This run uses the ASAP7 PDK with modified .lib files. The gates' delay, capacitance and power values were changed, so the results differ from those of the original ASAP7. The other PDK files (.lef, .gds, wire RC) are unchanged.

<file path="config.mk">
export PLATFORM = asap7
export DESIGN_NAME = rr_arb_mux
export DESIGN_NICKNAME = d
export VERILOG_FILES = /design/src/rtl/rr_arb_mux.sv
export SDC_FILE = /design/constraint.sdc
export NUM_CORES = 1
export LEC_CHECK = 0
export BC_NLDM_LIB_FILES = /design/modified/asap7sc7p5t_AO_RVT_FF_nldm_211120.lib /design/modified/asap7sc7p5t_INVBUF_RVT_FF_nldm_220122.lib /design/modified/asap7sc7p5t_OA_RVT_FF_nldm_211120.lib /design/modified/asap7sc7p5t_SIMPLE_RVT_FF_nldm_211120.lib /design/modified/asap7sc7p5t_SEQ_RVT_FF_nldm_220123.lib
export BUFFER_PORTS_ARGS = -buffer_cell BUFx3_ASAP7_75t_R
export CORE_MARGIN = 1
export CORE_UTILIZATION = 37
export CORNER = BC
export CTS_BUF_LIST = BUFx2_ASAP7_75t_R
export DETAILED_ROUTE_END_ITERATION = 6
export GPL_TIMING_DRIVEN = 1
export SLEW_MARGIN = 25
export SYNTH_ARGS = -nofsm -noshare
export SYNTH_HDL_FRONTEND = slang
export SYNTH_SLANG_ARGS = --single-unit
</file>
<file path="constraint.sdc">
# times in ps, capacitances in fF
create_clock -name i_clk -period 300 [get_ports i_clk]
set_input_delay 30 -clock i_clk [delete_from_list [all_inputs] [get_ports i_clk]]
set_output_delay 30 -clock i_clk [all_outputs]
set_load 2 [all_outputs]
</file>
<file path="src/rtl/rr_arb_mux.sv">
// rr_arb_mux: registered, flow-controlled arbitrating mux.
// 2**NUM_SLCT_LNS valid/ready channels compete for a single output register.
// A round-robin arbiter picks one winner per cycle.
// Define RR_ARB_MUX_FIXED_PRIO_EN to switch the arbiter to fixed priority,
// where the lowest-indexed valid channel wins.
module rr_arb_mux #(
    parameter int NUM_SLCT_LNS = 2,
    parameter int PCK_SZ       = 4,
    localparam int N           = 1 << NUM_SLCT_LNS
) (
    input  logic                    i_clk,
    input  logic                    i_rst_n,
    input  logic [N-1:0]            i_valid,
    input  logic [PCK_SZ-1:0]       i_input_signal [N-1:0],
    output logic [N-1:0]            o_ready,
    output logic                    o_valid,
    output logic [PCK_SZ-1:0]       o_out,
    output logic [NUM_SLCT_LNS-1:0] o_grant,
    input  logic                    i_ready
);

    logic                    load_ok;
    logic                    any_valid;
    logic                    xfer;
    logic [NUM_SLCT_LNS-1:0] winner;

    assign load_ok   = !o_valid || i_ready;
    assign any_valid = |i_valid;
    assign xfer      = |(i_valid & o_ready);

`ifdef RR_ARB_MUX_FIXED_PRIO_EN
    // Fixed priority: scan from the top down so the lowest valid index wins.
    always_comb begin
        winner = '0;
        for (int i = N - 1; i >= 0; i--) begin
            if (i_valid[i]) winner = NUM_SLCT_LNS'(i);
        end
    end
`else
    logic [NUM_SLCT_LNS-1:0] last;
    logic [NUM_SLCT_LNS-1:0] idx;
    logic                    found;

    // Round-robin: first valid channel after `last`, wrapping modulo N.
    // The offset i == N truncates to zero, so `last` itself is checked last.
    always_comb begin
        winner = last;
        idx    = '0;
        found  = 1'b0;
        for (int i = 1; i <= N; i++) begin
            idx = last + NUM_SLCT_LNS'(i);
            if (!found && i_valid[idx]) begin
                winner = idx;
                found  = 1'b1;
            end
        end
    end

    // Priority pointer follows every completed handshake; reset points at
    // N-1 so channel 0 is first in line after release.
    always_ff @(posedge i_clk or negedge i_rst_n) begin
        if (!i_rst_n)  last <= NUM_SLCT_LNS'(N - 1);
        else if (xfer) last <= winner;
    end
`endif

    // One-hot accept toward the winner; forced low while in reset so no
    // handshake can complete during an asynchronous reset.
    always_comb begin
        o_ready = '0;
        if (i_rst_n && load_ok && any_valid) o_ready[winner] = 1'b1;
    end

    // Output register: load on handshake, empty on drain without refill,
    // otherwise hold.
    always_ff @(posedge i_clk or negedge i_rst_n) begin
        if (!i_rst_n) begin
            o_valid <= 1'b0;
            o_out   <= '0;
            o_grant <= '0;
        end else if (xfer) begin
            o_valid <= 1'b1;
            o_out   <= i_input_signal[winner];
            o_grant <= winner;
        end else if (o_valid && i_ready) begin
            o_valid <= 1'b0;
        end
    end

endmodule

</file>
<file path="asap7_excerpts/config.mk">
# Some lines of asap7/config.mk
# The design's config.mk overrides what is set with ?=.
export DONT_USE_CELLS          = *x1p*_ASAP7* *xp*_ASAP7*
export DONT_USE_CELLS          += SDF* ICG*
export IO_PLACER_H             ?= M4
export IO_PLACER_V             ?= M5
export PLACE_DENSITY ?= 0.60
export MIN_ROUTING_LAYER       ?= M2
export MIN_CLK_ROUTING_LAYER   ?= M4
export MAX_ROUTING_LAYER       ?= M7
</file>
<file path="asap7_excerpts/tech.lef">
# Some lines of asap7/lef/asap7_tech_1x_201209.lef
LAYER M2
  TYPE ROUTING ;
  DIRECTION HORIZONTAL ;
  WIDTH 0.018 ;
  PITCH 0.045 0.036 ;
END M2
LAYER M3
  TYPE ROUTING ;
  DIRECTION VERTICAL ;
  PITCH 0.036 ;
  WIDTH 0.018 ;
END M3
LAYER M4
  TYPE ROUTING ;
  DIRECTION HORIZONTAL ;
  PITCH 0.048 ;
  WIDTH 0.024 ;
END M4
LAYER M5
  TYPE ROUTING ;
  DIRECTION VERTICAL ;
  PITCH 0.048 ;
  WIDTH 0.024 ;
END M5
LAYER M6
  TYPE ROUTING ;
  DIRECTION HORIZONTAL ;
  PITCH 0.064 ;
  WIDTH 0.032 ;
END M6
LAYER M7
  TYPE ROUTING ;
  DIRECTION VERTICAL ;
  PITCH 0.064 ;
  WIDTH 0.032 ;
  TYPE ROUTING ;
  DIRECTION VERTICAL ;
END M7
# Some lines of asap7/lef/asap7sc7p5t_28_R_1x_220121a.lef
SITE asap7sc7p5t
  CLASS CORE ;
  SIZE 0.054 BY 0.270 ;
END asap7sc7p5t
</file>
<file path="asap7_excerpts/setRC.tcl">
# Some lines of asap7/setRC.tcl
# Resistance in kohm and capacitance in fF, per um of wire. Final timing uses extracted values instead.
set_layer_rc -layer M2 -resistance 4.62311E-02 -capacitance 1.84542E-01
set_layer_rc -layer M3 -resistance 3.63251E-02 -capacitance 1.53955E-01
set_layer_rc -layer M4 -resistance 2.03083E-02 -capacitance 1.89434E-01
set_layer_rc -layer M5 -resistance 1.93005E-02 -capacitance 1.71593E-01
set_layer_rc -layer M6 -resistance 1.18619E-02 -capacitance 1.76146E-01
set_layer_rc -layer M7 -resistance 1.25311E-02 -capacitance 1.47030E-01
set_wire_rc -signal -resistance 3.23151E-02 -capacitance 1.73323E-01
set_wire_rc -clock -resistance 5.13971E-02 -capacitance 1.44549E-01
</file>
<file path="asap7_excerpts/modified/cells.lib">
/* modified .lib: these are not the original PDK's values */
/* An excerpt, not the whole library; the values are the modified ones that the flow read. Cells:
   for some kinds of gate, the type with the most instances after synthesis (run 1). Some cells of
   the worst setup path after layout (run 1) are included. Delay tables are given for some arcs of
   that path, cut to the rows and columns near its slews and loads. Where several tables fit an
   arc's edges, the slowest sets its delay; tables that set no delay on this path are left out. The
   other tables are samples, cut to their first index points. Units and nominal conditions, the same
   in each file, are given once. Everything else is left out. */
/* /design/modified/asap7sc7p5t_AO_RVT_FF_nldm_211120.lib (modified) */
library (asap7sc7p5t_AO_RVT_FF_nldm_211120) {
  delay_model : table_lookup;
  capacitive_load_unit (1,ff);
  leakage_power_unit : "1pW";
  time_unit : "1ps";
  voltage_unit : "1V";
  nom_voltage : 0.77;
  lu_table_template (delay_template_7x7_x1) {
    variable_1 : input_net_transition;
    variable_2 : total_output_net_capacitance;
  }
  cell (AO21x1_ASAP7_75t_R) {
    area : 0.08748;
    leakage_power () {
      value : 113.181;
    }
    pin (Y) {
      direction : output;
      function : "(A1 * A2) + (B)";
      timing () {
        related_pin : "B";
        timing_sense : positive_unate;
        timing_type : combinational;
        when : "(!A1 * A2)";
        cell_fall (delay_template_7x7_x1) {
          index_1 ("5, 10");
          index_2 ("0.72, 1.44, 2.88");
          values ( \
            "14.6862, 16.8255, 20.5421", \
            "15.7787, 17.9197, 21.6253" \
          );
        }
      }
    }
    pin (A1) {
      direction : input;
      capacitance : 0.675809;
    }
    pin (A2) {
      direction : input;
      capacitance : 0.691249;
    }
    pin (B) {
      direction : input;
      capacitance : 0.691565;
    }
  }
  cell (AOI221x1_ASAP7_75t_R) {
    area : 0.20412;
    pin (Y) {
      direction : output;
      function : "(!A1 * !B1 * !C) + (!A1 * !B2 * !C) + (!A2 * !B1 * !C) + (!A2 * !B2 * !C)";
      timing () {
        related_pin : "B1";
        timing_sense : negative_unate;
        timing_type : combinational;
        when : "(A1 * !A2 * B2 * !C)";
        cell_rise (delay_template_7x7_x1) {
          index_1 ("5, 10, 20");
          index_2 ("1.44, 2.88, 5.76");
          values ( \
            "12.0845, 17.4685, 28.1466", \
            "13.2506, 18.6568, 29.3575", \
            "15.4197, 20.9549, 31.698" \
          );
        }
      }
    }
    pin (A1) {
      direction : input;
      capacitance : 1.06347;
    }
    pin (A2) {
      direction : input;
      capacitance : 1.01338;
    }
    pin (B1) {
      direction : input;
      capacitance : 1.06608;
    }
    pin (B2) {
      direction : input;
      capacitance : 1.02155;
    }
    pin (C) {
      direction : input;
      capacitance : 1.03914;
    }
  }
}
/* /design/modified/asap7sc7p5t_INVBUF_RVT_FF_nldm_220122.lib (modified) */
library (asap7sc7p5t_INVBUF_RVT_FF_nldm_211120) {
  lu_table_template (delay_template_7x7_x1) {
    variable_1 : input_net_transition;
    variable_2 : total_output_net_capacitance;
  }
  power_lut_template (power_template_7x7_x1) {
    variable_1 : input_transition_time;
    variable_2 : total_output_net_capacitance;
  }
  cell (BUFx3_ASAP7_75t_R) {
    area : 0.08748;
    pin (Y) {
      direction : output;
      function : "A";
      timing () {
        related_pin : "A";
        timing_sense : positive_unate;
        timing_type : combinational;
        cell_rise (delay_template_7x7_x1) {
          index_1 ("5, 10, 20, 40, 80");
          index_2 ("1.44, 2.88, 5.76, 11.52, 23.04");
          values ( \
            "11.2511, 12.8726, 15.6834, 20.8387, 30.8128", \
            "12.734, 14.3343, 17.1345, 22.2824, 32.2578", \
            "15.3507, 16.9702, 19.7826, 24.8887, 34.8675", \
            "18.8151, 20.4946, 23.3387, 28.5344, 38.4689", \
            "23.2897, 25.0822, 28.0028, 33.2183, 43.2125" \
          );
        }
      }
    }
    pin (A) {
      direction : input;
      capacitance : 0.686578;
    }
  }
  cell (BUFx6f_ASAP7_75t_R) {
    area : 0.1458;
    leakage_power () {
      value : 576.655;
    }
    pin (Y) {
      direction : output;
      function : "A";
    }
    pin (A) {
      direction : input;
      capacitance : 1.31983;
    }
  }
  cell (INVx1_ASAP7_75t_R) {
    area : 0.04374;
    leakage_power () {
      value : 89.3684;
    }
    pin (Y) {
      direction : output;
      function : "!A";
      timing () {
        related_pin : "A";
        timing_sense : negative_unate;
        timing_type : combinational;
        cell_rise (delay_template_7x7_x1) {
          index_1 ("5, 10");
          index_2 ("0.72, 1.44");
          values ( \
            "4.32437, 5.96865", \
            "5.55498, 7.36882" \
          );
        }
      }
      internal_power () {
        related_pin : "A";
        rise_power (power_template_7x7_x1) {
          index_1 ("5, 10, 20");
          index_2 ("0.72, 1.44, 2.88");
          values ( \
            "0.088985, 0.0916463, 0.09383", \
            "0.0856773, 0.087279, 0.0889", \
            "0.0868327, 0.0874585, 0.0879806" \
          );
        }
      }
    }
    pin (A) {
      direction : input;
      capacitance : 0.731576;
    }
  }
}
/* /design/modified/asap7sc7p5t_OA_RVT_FF_nldm_211120.lib (modified) */
library (asap7sc7p5t_OA_RVT_FF_nldm_211120) {
  lu_table_template (delay_template_7x7_x1) {
    variable_1 : input_net_transition;
    variable_2 : total_output_net_capacitance;
  }
  cell (OA21x2_ASAP7_75t_R) {
    area : 0.10206;
    leakage_power () {
      value : 185.877;
    }
    pin (Y) {
      direction : output;
      function : "(A1 * B) + (A2 * B)";
      timing () {
        related_pin : "A1";
        timing_sense : positive_unate;
        timing_type : combinational;
        cell_rise (delay_template_7x7_x1) {
          index_1 ("5, 10");
          index_2 ("1.44, 2.88, 5.76");
          values ( \
            "12.1507, 14.1166, 17.4842", \
            "13.286, 15.2525, 18.6174" \
          );
        }
      }
    }
    pin (A1) {
      direction : input;
      capacitance : 0.810048;
    }
    pin (A2) {
      direction : input;
      capacitance : 0.849522;
    }
    pin (B) {
      direction : input;
      capacitance : 0.833581;
    }
  }
}
/* /design/modified/asap7sc7p5t_SIMPLE_RVT_FF_nldm_211120.lib (modified) */
library (asap7sc7p5t_SIMPLE_RVT_FF_nldm_250407) {
  lu_table_template (delay_template_7x7) {
    variable_1 : input_net_transition;
    variable_2 : total_output_net_capacitance;
  }
  power_lut_template (power_template_7x7) {
    variable_1 : input_transition_time;
    variable_2 : total_output_net_capacitance;
  }
  cell (AND2x2_ASAP7_75t_R) {
    area : 0.08748;
    cell_leakage_power : 211.11;
    leakage_power () {
      value : 211.11;
    }
    pin (Y) {
      direction : output;
      function : "(A * B)";
      timing () {
        related_pin : "A";
        timing_sense : positive_unate;
        timing_type : combinational;
        cell_rise (delay_template_7x7) {
          index_1 ("40, 80");
          index_2 ("1.44, 2.88, 5.76");
          values ( \
            "14.7232, 16.6257, 19.8922", \
            "17.2308, 19.1949, 22.5087" \
          );
        }
      }
    }
    pin (A) {
      direction : input;
      capacitance : 0.672977;
    }
    pin (B) {
      direction : input;
      capacitance : 0.686643;
    }
  }
  cell (AND2x4_ASAP7_75t_R) {
    area : 0.1458;
    pin (Y) {
      direction : output;
      function : "(A * B)";
      timing () {
        related_pin : "A";
        timing_sense : positive_unate;
        timing_type : combinational;
        cell_fall (delay_template_7x7) {
          index_1 ("40, 80");
          index_2 ("2.88, 5.76");
          values ( \
            "18.045, 19.7706", \
            "23.4215, 25.278" \
          );
        }
      }
    }
    pin (A) {
      direction : input;
      capacitance : 1.34267;
    }
    pin (B) {
      direction : input;
      capacitance : 1.29389;
    }
  }
  cell (NAND2x1_ASAP7_75t_R) {
    area : 0.08748;
    cell_leakage_power : 111.725;
    leakage_power () {
      value : 111.725;
    }
    pin (Y) {
      direction : output;
      function : "(!A) + (!B)";
      timing () {
        related_pin : "A";
        timing_sense : negative_unate;
        timing_type : combinational;
        cell_rise (delay_template_7x7) {
          index_1 ("5, 10, 20");
          index_2 ("0.72, 1.44");
          values ( \
            "6.5917, 8.29362", \
            "7.98488, 9.69697", \
            "10.4502, 12.4873" \
          );
        }
      }
    }
    pin (A) {
      direction : input;
      capacitance : 1.45662;
    }
    pin (B) {
      direction : input;
      capacitance : 1.45874;
    }
  }
  cell (NOR2x1_ASAP7_75t_R) {
    area : 0.08748;
    cell_leakage_power : 109.178;
    leakage_power () {
      value : 109.178;
    }
    pin (Y) {
      direction : output;
      function : "(!A * !B)";
      timing () {
        related_pin : "A";
        timing_sense : negative_unate;
        timing_type : combinational;
        cell_rise (delay_template_7x7) {
          index_1 ("5, 10");
          index_2 ("0.72, 1.44, 2.88");
          values ( \
            "5.14832, 6.5817, 9.3852", \
            "6.07307, 7.5522, 10.3697" \
          );
        }
      }
      internal_power () {
        related_pin : "B";
        rise_power (power_template_7x7) {
          index_1 ("5, 10");
          index_2 ("0.72, 1.44");
          values ( \
            "0.54781, 0.56047", \
            "0.533735, 0.544234" \
          );
        }
      }
    }
    pin (A) {
      direction : input;
      capacitance : 1.1766;
    }
    pin (B) {
      direction : input;
      capacitance : 1.19253;
    }
  }
  cell (OR3x1_ASAP7_75t_R) {
    area : 0.08748;
    cell_leakage_power : 128.868;
    leakage_power () {
      value : 128.868;
    }
    pin (Y) {
      direction : output;
      function : "(A) + (B) + (C)";
      timing () {
        related_pin : "A";
        timing_sense : positive_unate;
        timing_type : combinational;
        cell_rise (delay_template_7x7) {
          index_1 ("5, 10");
          index_2 ("0.72, 1.44");
          values ( \
            "10.8842, 13.152", \
            "12.4175, 14.6882" \
          );
        }
      }
    }
    pin (A) {
      direction : input;
      capacitance : 0.85634;
    }
    pin (B) {
      direction : input;
      capacitance : 0.803275;
    }
    pin (C) {
      direction : input;
      capacitance : 0.846611;
    }
  }
  cell (TIEHIx1_ASAP7_75t_R) {
    area : 0.04374;
    cell_leakage_power : 2.36968;
    leakage_power () {
      value : 2.36968;
    }
    pin (H) {
      direction : output;
      function : "1";
    }
  }
}
/* /design/modified/asap7sc7p5t_SEQ_RVT_FF_nldm_220123.lib (modified) */
library (asap7sc7p5t_SEQ_RVT_FF_nldm_220123) {
  lu_table_template (delay_template_7x7) {
    variable_1 : input_net_transition;
    variable_2 : total_output_net_capacitance;
  }
  power_lut_template (passive_power_template_7x1) {
    variable_1 : input_transition_time;
  }
  cell (DFFASRHQNx1_ASAP7_75t_R) {
    area : 0.37908;
    leakage_power () {
      value : 512.905;
    }
    pin (QN) {
      direction : output;
      function : "IQN";
      timing () {
        related_pin : "CLK";
        timing_sense : non_unate;
        timing_type : rising_edge;
        cell_fall (delay_template_7x7) {
          index_1 ("5, 10, 20, 40");
          index_2 ("5.76, 11.52, 23.04");
          values ( \
            "47.3675, 60.4176, 83.7131", \
            "48.6569, 61.7065, 84.982", \
            "51.0132, 64.0605, 87.3314", \
            "54.4953, 67.5506, 90.8502" \
          );
        }
      }
    }
    pin (CLK) {
      direction : input;
      capacitance : 0.664161;
      internal_power () {
        when : "(!D * !RESETN * !SETN * !QN)";
        rise_power (passive_power_template_7x1) {
          index_1 ("5, 10");
          values ( \
            "0.291015, 0.286804" \
          );
        }
      }
    }
    pin (D) {
      direction : input;
      capacitance : 0.822926;
    }
    pin (RESETN) {
      direction : input;
      capacitance : 1.05984;
    }
    pin (SETN) {
      direction : input;
      capacitance : 1.53709;
    }
    ff (IQN,IQNN) {
      clear : "!SETN";
      clocked_on : "CLK";
      next_state : "!D";
      preset : "!RESETN";
    }
  }
}
</file>
# results with the modified .lib
# Word level (Yosys, flattened, before mapping)
# Cells that the tools add are included.
# word_totals
regBits,9
inputBits,23
out_inout_bits,11
word_cells,51
# op_classes
addsub,3
magnitude_cmp,6
muxes,22
bitwise_logic,1
reduce_logical,15
# ops
operator,count
"less-than comparator 2 x 3 -> 1 bit, second input constant",5
2-to-1 mux 1 bit,10
binary-select mux 1 bit (select 2 bit),4
binary-select mux 4 bit (select 2 bit),1
2-to-1 mux 2 bit,4
2-to-1 mux 4 bit,2
OR reduction 4 bit,2
logical AND 1 bit,7
"adder 2 bit, second input constant",2
AND 4 bit,1
logical NOT 1 bit,4
"adder 2 x 1 -> 2 bit, second input constant",1
demux 1 bit (select 2 bit),1
">= comparator 2 x 1 -> 1 bit, second input constant",1
nonzero test 2 bit,1
logical OR 1 bit,1

# Longest topological paths before layout
# Gate-level depths: netlist (run 1).
# depth
depth_word,21
ltp_mapped,8
mapped_depth_nobuf,6

# Worst setup path after synthesis (run 1)
# No wires, ideal clock.
# synth_timing
path_kind,register to register
start,reg last[0]
end,reg o_out[2]
setup_ps,4.9
arrival_time_ps,160.4
required_ps,295.1
setup_slack_ps,134.7
path_stages_with_launch,8
path_buffers,1
synth_period_minus_slack_ps,165.3
path_cell_list,DFFASRHQNx1 -> INVx1 -> AO22x1 -> AOI221x1 -> BUFx6f -> AND2x4 -> OA21x2 -> AO221x2
# synth_via
elab_chain_len,20
word_cells_on_any_way,34
classes_between,add/sub (3); order compare (2); mux (20); bitwise (1); reduce/logical (8)
# synth_lines
item,line,text
from (decl),40,logic [NUM_SLCT_LNS-1:0] last;
from (signal assigned),62,if (!i_rst_n) last <= NUM_SLCT_LNS'(N - 1);
from (signal assigned),63,else if (xfer) last <= winner;
adder 2 x 1 -> 2 bit,51,idx = last + NUM_SLCT_LNS'(i);
binary-select mux 1 bit (select 2 bit),52,if (!found && i_valid[idx]) begin
2-to-1 mux 1 bit (implied by the code),52,
2-to-1 mux 1 bit,52,
logical NOT 1 bit,52,
logical AND 1 bit,52,
2-to-1 mux 1 bit,52,
logical NOT 1 bit,52,
[4 not listed],n/a,
2-to-1 mux 2 bit (*),52,
less-than comparator 2 x 3 -> 1 bit (implied by the code) or >= comparator 2 x 1 -> 1 bit (tied branches),71,if (i_rst_n && load_ok && any_valid) o_ready[winner] = 1'b1;
logical AND 1 bit (implied by the code),71,
2-to-1 mux 1 bit (implied by the code),71,
demux 1 bit (select 2 bit),71,
2-to-1 mux 4 bit,71,
AND 4 bit,29,assign xfer = |(i_valid & o_ready);
OR reduction 4 bit,29,
to (signal assigned),83,o_out <= i_input_signal[winner];
to (decl),17,"output logic [PCK_SZ-1:0] o_out,"
# Mark *: on every way between the ends. The rest lies on a longest branch, timed or not. The select of a mux whose other input is x is not followed.
# A chain may end at the register's enable or synchronous reset.

# Worst setup path in the final report (run 1)
# layout_timing
start,reg last[1]
end,out o_ready[2]
# layout_via
elab_chain_len,18
word_cells_on_any_way,30
classes_between,add/sub (3); order compare (2); mux (18); reduce/logical (7)
# layout_lines
item,line,text
adder 2 x 1 -> 2 bit,51,
binary-select mux 1 bit (select 2 bit),52,
2-to-1 mux 1 bit (implied by the code),52,
2-to-1 mux 1 bit,52,
logical NOT 1 bit,52,
logical AND 1 bit,52,
2-to-1 mux 1 bit,52,
logical NOT 1 bit,52,
[2 not listed],n/a,
logical NOT 1 bit,52,
logical AND 1 bit,52,
2-to-1 mux 2 bit (*),52,
less-than comparator 2 x 3 -> 1 bit (implied by the code) or >= comparator 2 x 1 -> 1 bit (tied branches),71,
logical AND 1 bit (implied by the code),71,
2-to-1 mux 1 bit (implied by the code),71,
demux 1 bit (select 2 bit) (*),71,
2-to-1 mux 4 bit (*),71,
to (decl),15,"output logic [N-1:0] o_ready,"
# Marked as above.

# Use of the excerpt's cells after synthesis (run 1)
# synth_cells_by_type
cell,count,total_area_um2
INVx1,20,0.875
NOR2x1,10,0.875
DFFASRHQNx1,9,3.412
AO21x1,8,0.700
AND2x2,6,0.525
OA21x2,4,0.408
AND2x4,3,0.437
AOI221x1,2,0.408
BUFx6f,2,0.292
OR3x1,2,0.175
BUFx3,1,0.087
NAND2x1,1,0.087
TIEHIx1,1,0.044
other types (10),15,1.764
total,84,10.089

# Slew, load and delay along the final worst setup path (run 1)
# Loads are pin plus wire capacitance. Wire resistance can move a delay away from a plain table lookup.
# layout_launch
path_kind,register to output
launch_clock_arrival_ps,29.0
# layout_arcs
cell,pins,edges,wire_delay_in_ps,input_transition_ps,fanout,load_cap_fF,arc_delay_ps,out_arrival_ps
DFFASRHQNx1,CLK->QN,rise->fall,0.0,15.8,7,7.76,54.2,83.1
AND2x4,A->Y,fall->fall,0.8,43.9,1,0.74,17.3,101.2
AO21x1,B->Y,fall->fall,0.1,4.3,1,1.19,15.9,117.1
AOI221x1,B1->Y,fall->rise,0.1,9.3,2,1.58,13.6,130.8
BUFx3,A->Y,rise->rise,0.1,24.7,20,21.99,31.3,162.2
AND2x2,A->Y,rise->rise,6.8,53.6,1,0.74,14.6,183.6
BUFx3,A->Y,rise->rise,0.1,5.4,1,2.12,12.0,195.7
# layout_capture
arrival_time_ps,195.9
required_ps,270.0
setup_slack_ps,74.1

# results with the modified .lib
==> results.md, run 1 <==
- Worst path top cell family by delay: flip-flops
- Routed wl M4: 22 um
- Worst Hold Class: input port to asynchronous set/reset pin
- Fmax: 4.426 GHz
- Pin count of the biggest net entering global routing: 21
- GR Util All Layers: 0.05357
- Peak supply drop: 0.005273 V
- Count of final setup violators: 0
- Post-synthesis adder-cell area fraction: 0
- Post-cts sizing count: 0
- Synthesis-to-layout area growth: 43.50%
- WL M2: 74 um
- PortBufs: 33
- Max-slew violations: 0
- Leakage: 16.16 nW
- Post-Layout Inst Area: 14.48 sq um
- Core area: 26.59 sq um
- Min Tclk post-route: 225.9 ps
- Initial Util: 0.3794
- Antenna cells: 0
- Compound-Gate Fraction of Synth Area: 0.2673
- Largest family of logic cells by synthesized area: compound AO/OA/AOI/OAI gates
- Simple-gate share of the synthesized area: 0.2601
- Worst Setup EP: o_ready[2]
- Critical-path top delay cell: DFFASRHQNx1
- Final hold vios: 0
- CTS tree: built
- Yosys top cell area share: 0.3382
- Total power: 0.2156 mW
- Area of the die: 52.14 sq um
- Setup Buffers After CTS: 0
- Setup Skew: 2.153 ps
- Netlist cell types: 23
- CP required: 270 ps
- Synth area leader: DFFASRHQNx1
- DR iter-0 viols: 41
- Worst reg-to-reg path cell count: 7
- Pre-CTS setup slack: 109.0 ps
- Post-Syn Area: 10.09 sq um
- Reg-to-reg endpoint: o_out[3]
- Count leader, synth: INVx1
- RSZ-0062 raised after global routing: false
- M3 wire length: 90 um
- Routed vias/inst: 5.060
- H-tree Lvls: 1
- Prevailing post-synth register cell: DFFASRHQNx1
- Worst-Skew Late Latency: 29 ps
- Worst path max stage delay: 54 ps
- Crit Path Max Fanout: 20
- Drt pass-1 iters: 3
- Crit path buf inv count: 2
- Hold slack: 11.68 ps
- Synth area leaders: DFFASRHQNx1 34%, INVx1 8.7%, NOR2x1 8.7%
- Slew margin rel.: 0.8323
- Reg2reg start: last[1]
- Crit path kind: register to output pin
- Placed Area: 14.14 sq um
- Most used cell along the critical path: BUFx3
- Dpl cells: 161
- Fraction of layout cells with a size suffix above 1: 0.4297
- Seq cells post-synth: 9
- Critical Path Source: last[1]
- Worst-Margin Slew: 53.67 ps
- Ports: 34
- First-pass GRT wire length: 347 um
- Die H: 7.221 um
- Routability congestion estimate: 0.4639
- HPWL after DPL: 179.9 um
- Final Worst Setup Slack: 74.07 ps
- Final Core Density: 0.5444
- Status: finished, final reports clean
- Worst setup SP type: register
- Worst R2R Setup Slack: 107 ps
- DR vias: 840
- Register area share after synthesis: 0.3382
- WL final: 207 um
- # Max-Cap Violations: 0
- Nets: 152
- # fillers: 182
- CP arrival: 196 ps
- Synth Instances: 84
- Final worst-path cycle share: 0.7531
- Cells along the critical path: AND2x4 -> AO21x1 -> AOI221x1 -> BUFx3 -> AND2x2 -> BUFx3
- Row cnt: 19
- CP endpoint kind: output pin
- Chip Width: 7.221 um
- Setup TNS Final: 0 ps
- Xor/xnor share of the synthesized area: 0
- # hold bufs at CTS: 0
- Vias in the first global route: 862
- Detail Route Antenna Nets: 0
- Final non-filler cell total: 166
- Post-route DRC: 0
- CTS Buffer Depth: 2
- Worst-path clk slew: 16 ps
- Routed length per instance: 1.247 um
- Power Density: 14890 mW/mm^2
- GRT Residual Overflow: 0
- CP Depth: 6
- Root buf cell: BUFx2
- Synth top cells by count: 20 x INVx1, 10 x NOR2x1, 9 x DFFASRHQNx1
- Asr flop ratio synth: 1.000
- CTS Buf Count: 3
- Syn_area_per_cell: 0.1201 sq um
- Yosys warning total: 1
- Sink Count: 9
[sequential cells by signal, summed over array words and instances (netlist names)]
| register | count |
|---|---|
| last | 2 |
| o_grant | 2 |
| o_valid | 1 |
| o_out | 4 |
[worst min-delay path by stage]
stage,start,to,slack (ps),cells past startpoint
CTS,i_rst_n,o_valid,0.1,1
finish,i_rst_n,o_valid,12,2
global placement,o_grant[0],o_grant[0],35,1
detailed placement,o_grant[0],o_grant[0],35,1
floorplan,i_rst_n,last[0],8,0
global route,i_rst_n,o_valid,11,2
[power by group]
part           switching [mW]  total (mW)  internal (mW)
registers              0.0145      0.0711         0.0566
clock network          0.0192      0.0272        0.00798
logic                  0.0690       0.117         0.0483
total                   0.103       0.216          0.113
[cell type report]
| class | count | area [sq um] | share of cell area |
|---|---|---|---|
| multi-input cells | 50 | 5.322 | 0.3676 |
| flip-flops and latches | 9 | 3.412 | 0.2357 |
| repair buffers | 35 | 3.047 | 0.2105 |
| well taps | 38 | 1.108 | 0.07654 |
| inverters | 21 | 0.9331 | 0.06445 |
| tie cells | 9 | 0.3937 | 0.02719 |
| clock buffers | 3 | 0.2187 | 0.01511 |
| clock inverters | 1 | 0.04374 | 0.003021 |
[layout by cell type (no fill, tap or decap), types with 4 or more instances in the layout]
cell         instances
AO21x1               8
BUFx3               34
DFFASRHQNx1          9
BUFx2                4
INVx1               21
OA21x2               4
NOR2x1              10
AND2x2               6
TIEHIx1              9
[logic make-up after synthesis]
kind of cell / Yosys count
and+or+nand+nor: 27
buffers and inverters: 24
other: 1
AOI/OAI and AO/OA: 23
DFF: 9
[per-layer routing]
| layer | share of wire | track usage |
|---|---|---|
| M5 | 0.10 | 0.03940 |
| M3 | 0.43 | 0.09870 |
| M6 | 0 | 0 |
| M7 | 0 | 0 |
| M2 | 0.36 | 0.1048 |
| M4 | 0.11 | 0.02295 |
Power figures use the tool's default switching activity.
==> run 2, diff against run 1 <==
--- a/config.mk
+++ b/config.mk
@@ -5,6 +5,7 @@
 export SDC_FILE = /design/constraint.sdc
 export NUM_CORES = 1
 export LEC_CHECK = 0
+export ABC_AREA = 1
 export BC_NLDM_LIB_FILES = /design/modified/asap7sc7p5t_AO_RVT_FF_nldm_211120.lib /design/modified/asap7sc7p5t_INVBUF_RVT_FF_nldm_220122.lib /design/modified/asap7sc7p5t_OA_RVT_FF_nldm_211120.lib /design/modified/asap7sc7p5t_SIMPLE_RVT_FF_nldm_211120.lib /design/modified/asap7sc7p5t_SEQ_RVT_FF_nldm_220123.lib
 export BUFFER_PORTS_ARGS = -buffer_cell BUFx3_ASAP7_75t_R
 export CORE_MARGIN = 1
==> constraint.sdc (replaced) <==
# times in ps, capacitances in fF
create_clock -name i_clk -period 223 [get_ports i_clk]
set_input_delay 22.3 -clock i_clk [delete_from_list [all_inputs] [get_ports i_clk]]
set_output_delay 22.3 -clock i_clk [all_outputs]
set_load 2 [all_outputs]
# results with the modified .lib
==> run 2 against run 1 <==
  * The flow now finishes with violations (negative setup slack)
  * Global-route usage is 0.15 points higher
  * Hold slack worse by 7.1 ps
  * Core utilization decreased by 0.88 points
  * Total power rose to 4.5 times the previous value
  * Critical endpoint is now o_ready[0]
  * Cell count is 42% higher
  * Synthesized cell count grew 58%
  * Worst setup slack got worse by 78 ps
==> results.md, run 2 <==
- Cells along the critical path: BUFx6f -> BUFx3 -> NOR2x2 -> NOR2x2 -> NOR2x1 -> NOR2x2 -> INVx2 -> OAI21x1 -> INVx1 -> NOR2x2 -> AND3x1 -> BUFx3
- Post-Syn Area: 15.51 sq um
- Reg2reg start: last[0]
- Worst R2R Setup Slack: 8 ps
- Prevailing post-synth register cell: DFFASRHQNx1
- Worst-path clk slew: 15 ps
- Peak supply drop: 0.01190 V
- RSZ-0062 raised after global routing: true
- Synth top cells by count: 29 x NOR2x1, 17 x INVx1, 12 x AND2x2
- Sink Count: 9
- Worst path max stage delay: 36 ps
- First-pass GRT wire length: 507 um
- Seq cells post-synth: 9
- Synth Instances: 133
- Most frequent cells in the layout: 43 x BUFx3, 27 x NOR2x1, 18 x INVx1
- Dpl cells: 221
- CP arrival: 204 ps
- CP required: 201 ps
- Count of final setup violators: 3
- Critical-path top delay cell: DFFASRHQNx1
- PortBufs: 33
- Root buf cell: BUFx2
- Routed vias/inst: 5.098
- Final Worst Setup Slack: -3.620 ps
- Max reg flops: 4
- Netlist cell types: 21
- HPWL after DPL: 246.6 um
- CTS tree: built
- Initial Util: 0.3887
- Pin count of the biggest net entering global routing: 12
- Crit Path Max Fanout: 11
- Power Density: 45210 mW/mm^2
- Max-slew violations: 0
- Most used cell along the critical path: NOR2x2
- Yosys warning total: 1
- GRT Residual Overflow: 0
- DR vias: 1198
- Antenna cells: 0
- Routed length per instance: 1.230 um
- Post-route DRC: 0
- Sw Ratio: 0.6096
- Register area share after synthesis: 0.2199
- Crit path kind: register to output pin
- Seq pwr share: 0.102
- Asr flop ratio synth: 1.000
- Combinational share of power: 0.862
- Failing checks: negative setup slack
- Worst-Margin Slew: 61.07 ps
- Fmax: 4.413 GHz
- Routability congestion estimate: 0.4847
- Nets: 213
- Reg-to-reg endpoint: o_out[2]
- Chip Width: 8.475 um
- CP endpoint kind: output pin
- WL final: 289 um
- # Max-Cap Violations: 0
- Synth area leader: DFFASRHQNx1
- Sw Pwr: 0.5891 mW
- Vias in the first global route: 1204
- DR iter-0 viols: 3
- Worst reg-to-reg path cell count: 14
- Core area: 39.91 sq um
- Final worst-path cycle share: 1.016
- Drt pass-1 iters: 3
- Count leader, synth: NOR2x1
- CTS Buffer Depth: 2
- Status: finished with violations
- Row cnt: 23
- Most common cell after layout, fill and taps aside: BUFx3
- Synth area leaders: DFFASRHQNx1 22%, NOR2x1 16%, NOR3x1 10%
- Cell-internal power: 0.3773 mW
- Final hold vios: 0
- Worst Hold Class: input port to asynchronous set/reset pin
- Min Tclk post-route: 226.6 ps
- Yosys top cell area share: 0.2199
- Ports: 34
- Detail Route Antenna Nets: 0
- Leakage: 26.58 nW
- Final non-filler cell total: 235
- H-tree Lvls: 1
- GR Util All Layers: 0.05511
- Worst-Skew Late Latency: 28 ps
- Most flop-heavy register: o_out
- Area of the die: 71.83 sq um
- Largest regs: o_out x4, last x2, o_grant x2
- Setup Skew: 1.695 ps
- Slew margin rel.: 0.8092
- Synthesis-to-layout area growth: 37.78%
- Syn_area_per_cell: 0.1166 sq um
- Worst setup SP type: register
- Fraction of layout cells with a size suffix above 1: 0.4497
- CTS Buf Count: 3
- Total power: 0.9664 mW
- Die H: 8.475 um
- Clk pwr share: 0.037
-- run 2: worst max path at each step --
stage / start / to / depth (start not counted)
global route: last[0] / o_ready[0] / 12
finish: last[0] / o_ready[0] / 12
detailed placement: last[0] / o_ready[1] / 12
global placement: last[0] / o_ready[1] / 11
floorplan: last[0] / o_out[0] / 15
CTS: last[0] / o_ready[0] / 12
-- run 2: metrics by stage --
stage               TNS [ps]    util  cell area, sq um  hold WS (ps)  worst slack [ps]
floorplan                  0       -             15.86        0.6348             24.67
global placement           0  0.4998             19.95         28.93             15.97
detailed placement         0  0.4998             19.95         28.87             15.76
CTS                   -6.713  0.5334             21.29         4.434            -2.558
global route          -31.97  0.5356             21.37         4.471            -10.06
finish                -8.544  0.5356             21.37         4.584            -3.620
-- run 2: area by class of cell --
class,count,area (sq um)
Fill cell,235,18.53
Tap cell,46,1.341
Multi-Input combinational cell,96,10.40
Tie cell,9,0.3937
Sequential cell,9,3.412
Timing Repair Buffer,48,4.418
Clock buffer,3,0.2187
Inverter,23,1.152
Clock inverter,1,0.04374
-- run 2: logic make-up after synthesis --
group,Yosys count,share of synthesized area
and+or+nand+nor,73,0.4925
AOI/OAI and AO/OA,23,0.1701
buffers and inverters,27,0.1147
other,1,0.002820
DFF,9,0.2199
-- run 2: repair_timing --
item                                    CTS  global route
endpoints found under the setup margin    4             4
cloned                                    0             0
resized for setup                         3             0
hold endpoints to repair                  9             0
setup buffers                             8             1
hold buffers                              1             0
-- run 2: metal layers --
| layer | GRT usage | up-vias | wire length (um) |
|---|---|---|---|
| M4 | 0.01549 | 19 | 22 |
| M6 | 0 | 0 | 0 |
| M2 | 0.1179 | 615 | 113 |
| M5 | 0.02125 | 0 | 16 |
| M1 | - | 512 | - |
| M3 | 0.1135 | 52 | 137 |
| M7 | 0 | - | 0 |
-- run 2: critical path, delay by kind of cell, from the launching register on --
kind                   cells  cell delay, ps
DFF                        1              36
AOI/OAI and AO/OA          1              12
buffers and inverters      5              66
and+or+nand+nor            6              58
-- run 2: power groups by stage --
stage,Combinational [mW],Sequential [mW],Clock [mW]
2_1_floorplan,0.690,0.0982,0
3_3_place_gp,0.757,0.109,0
3_5_place_dp,0.761,0.109,0
4_1_cts,0.834,0.0986,0.0360
5_1_grt,0.873,0.0999,0.0378
6_report,0.833,0.0983,0.0353
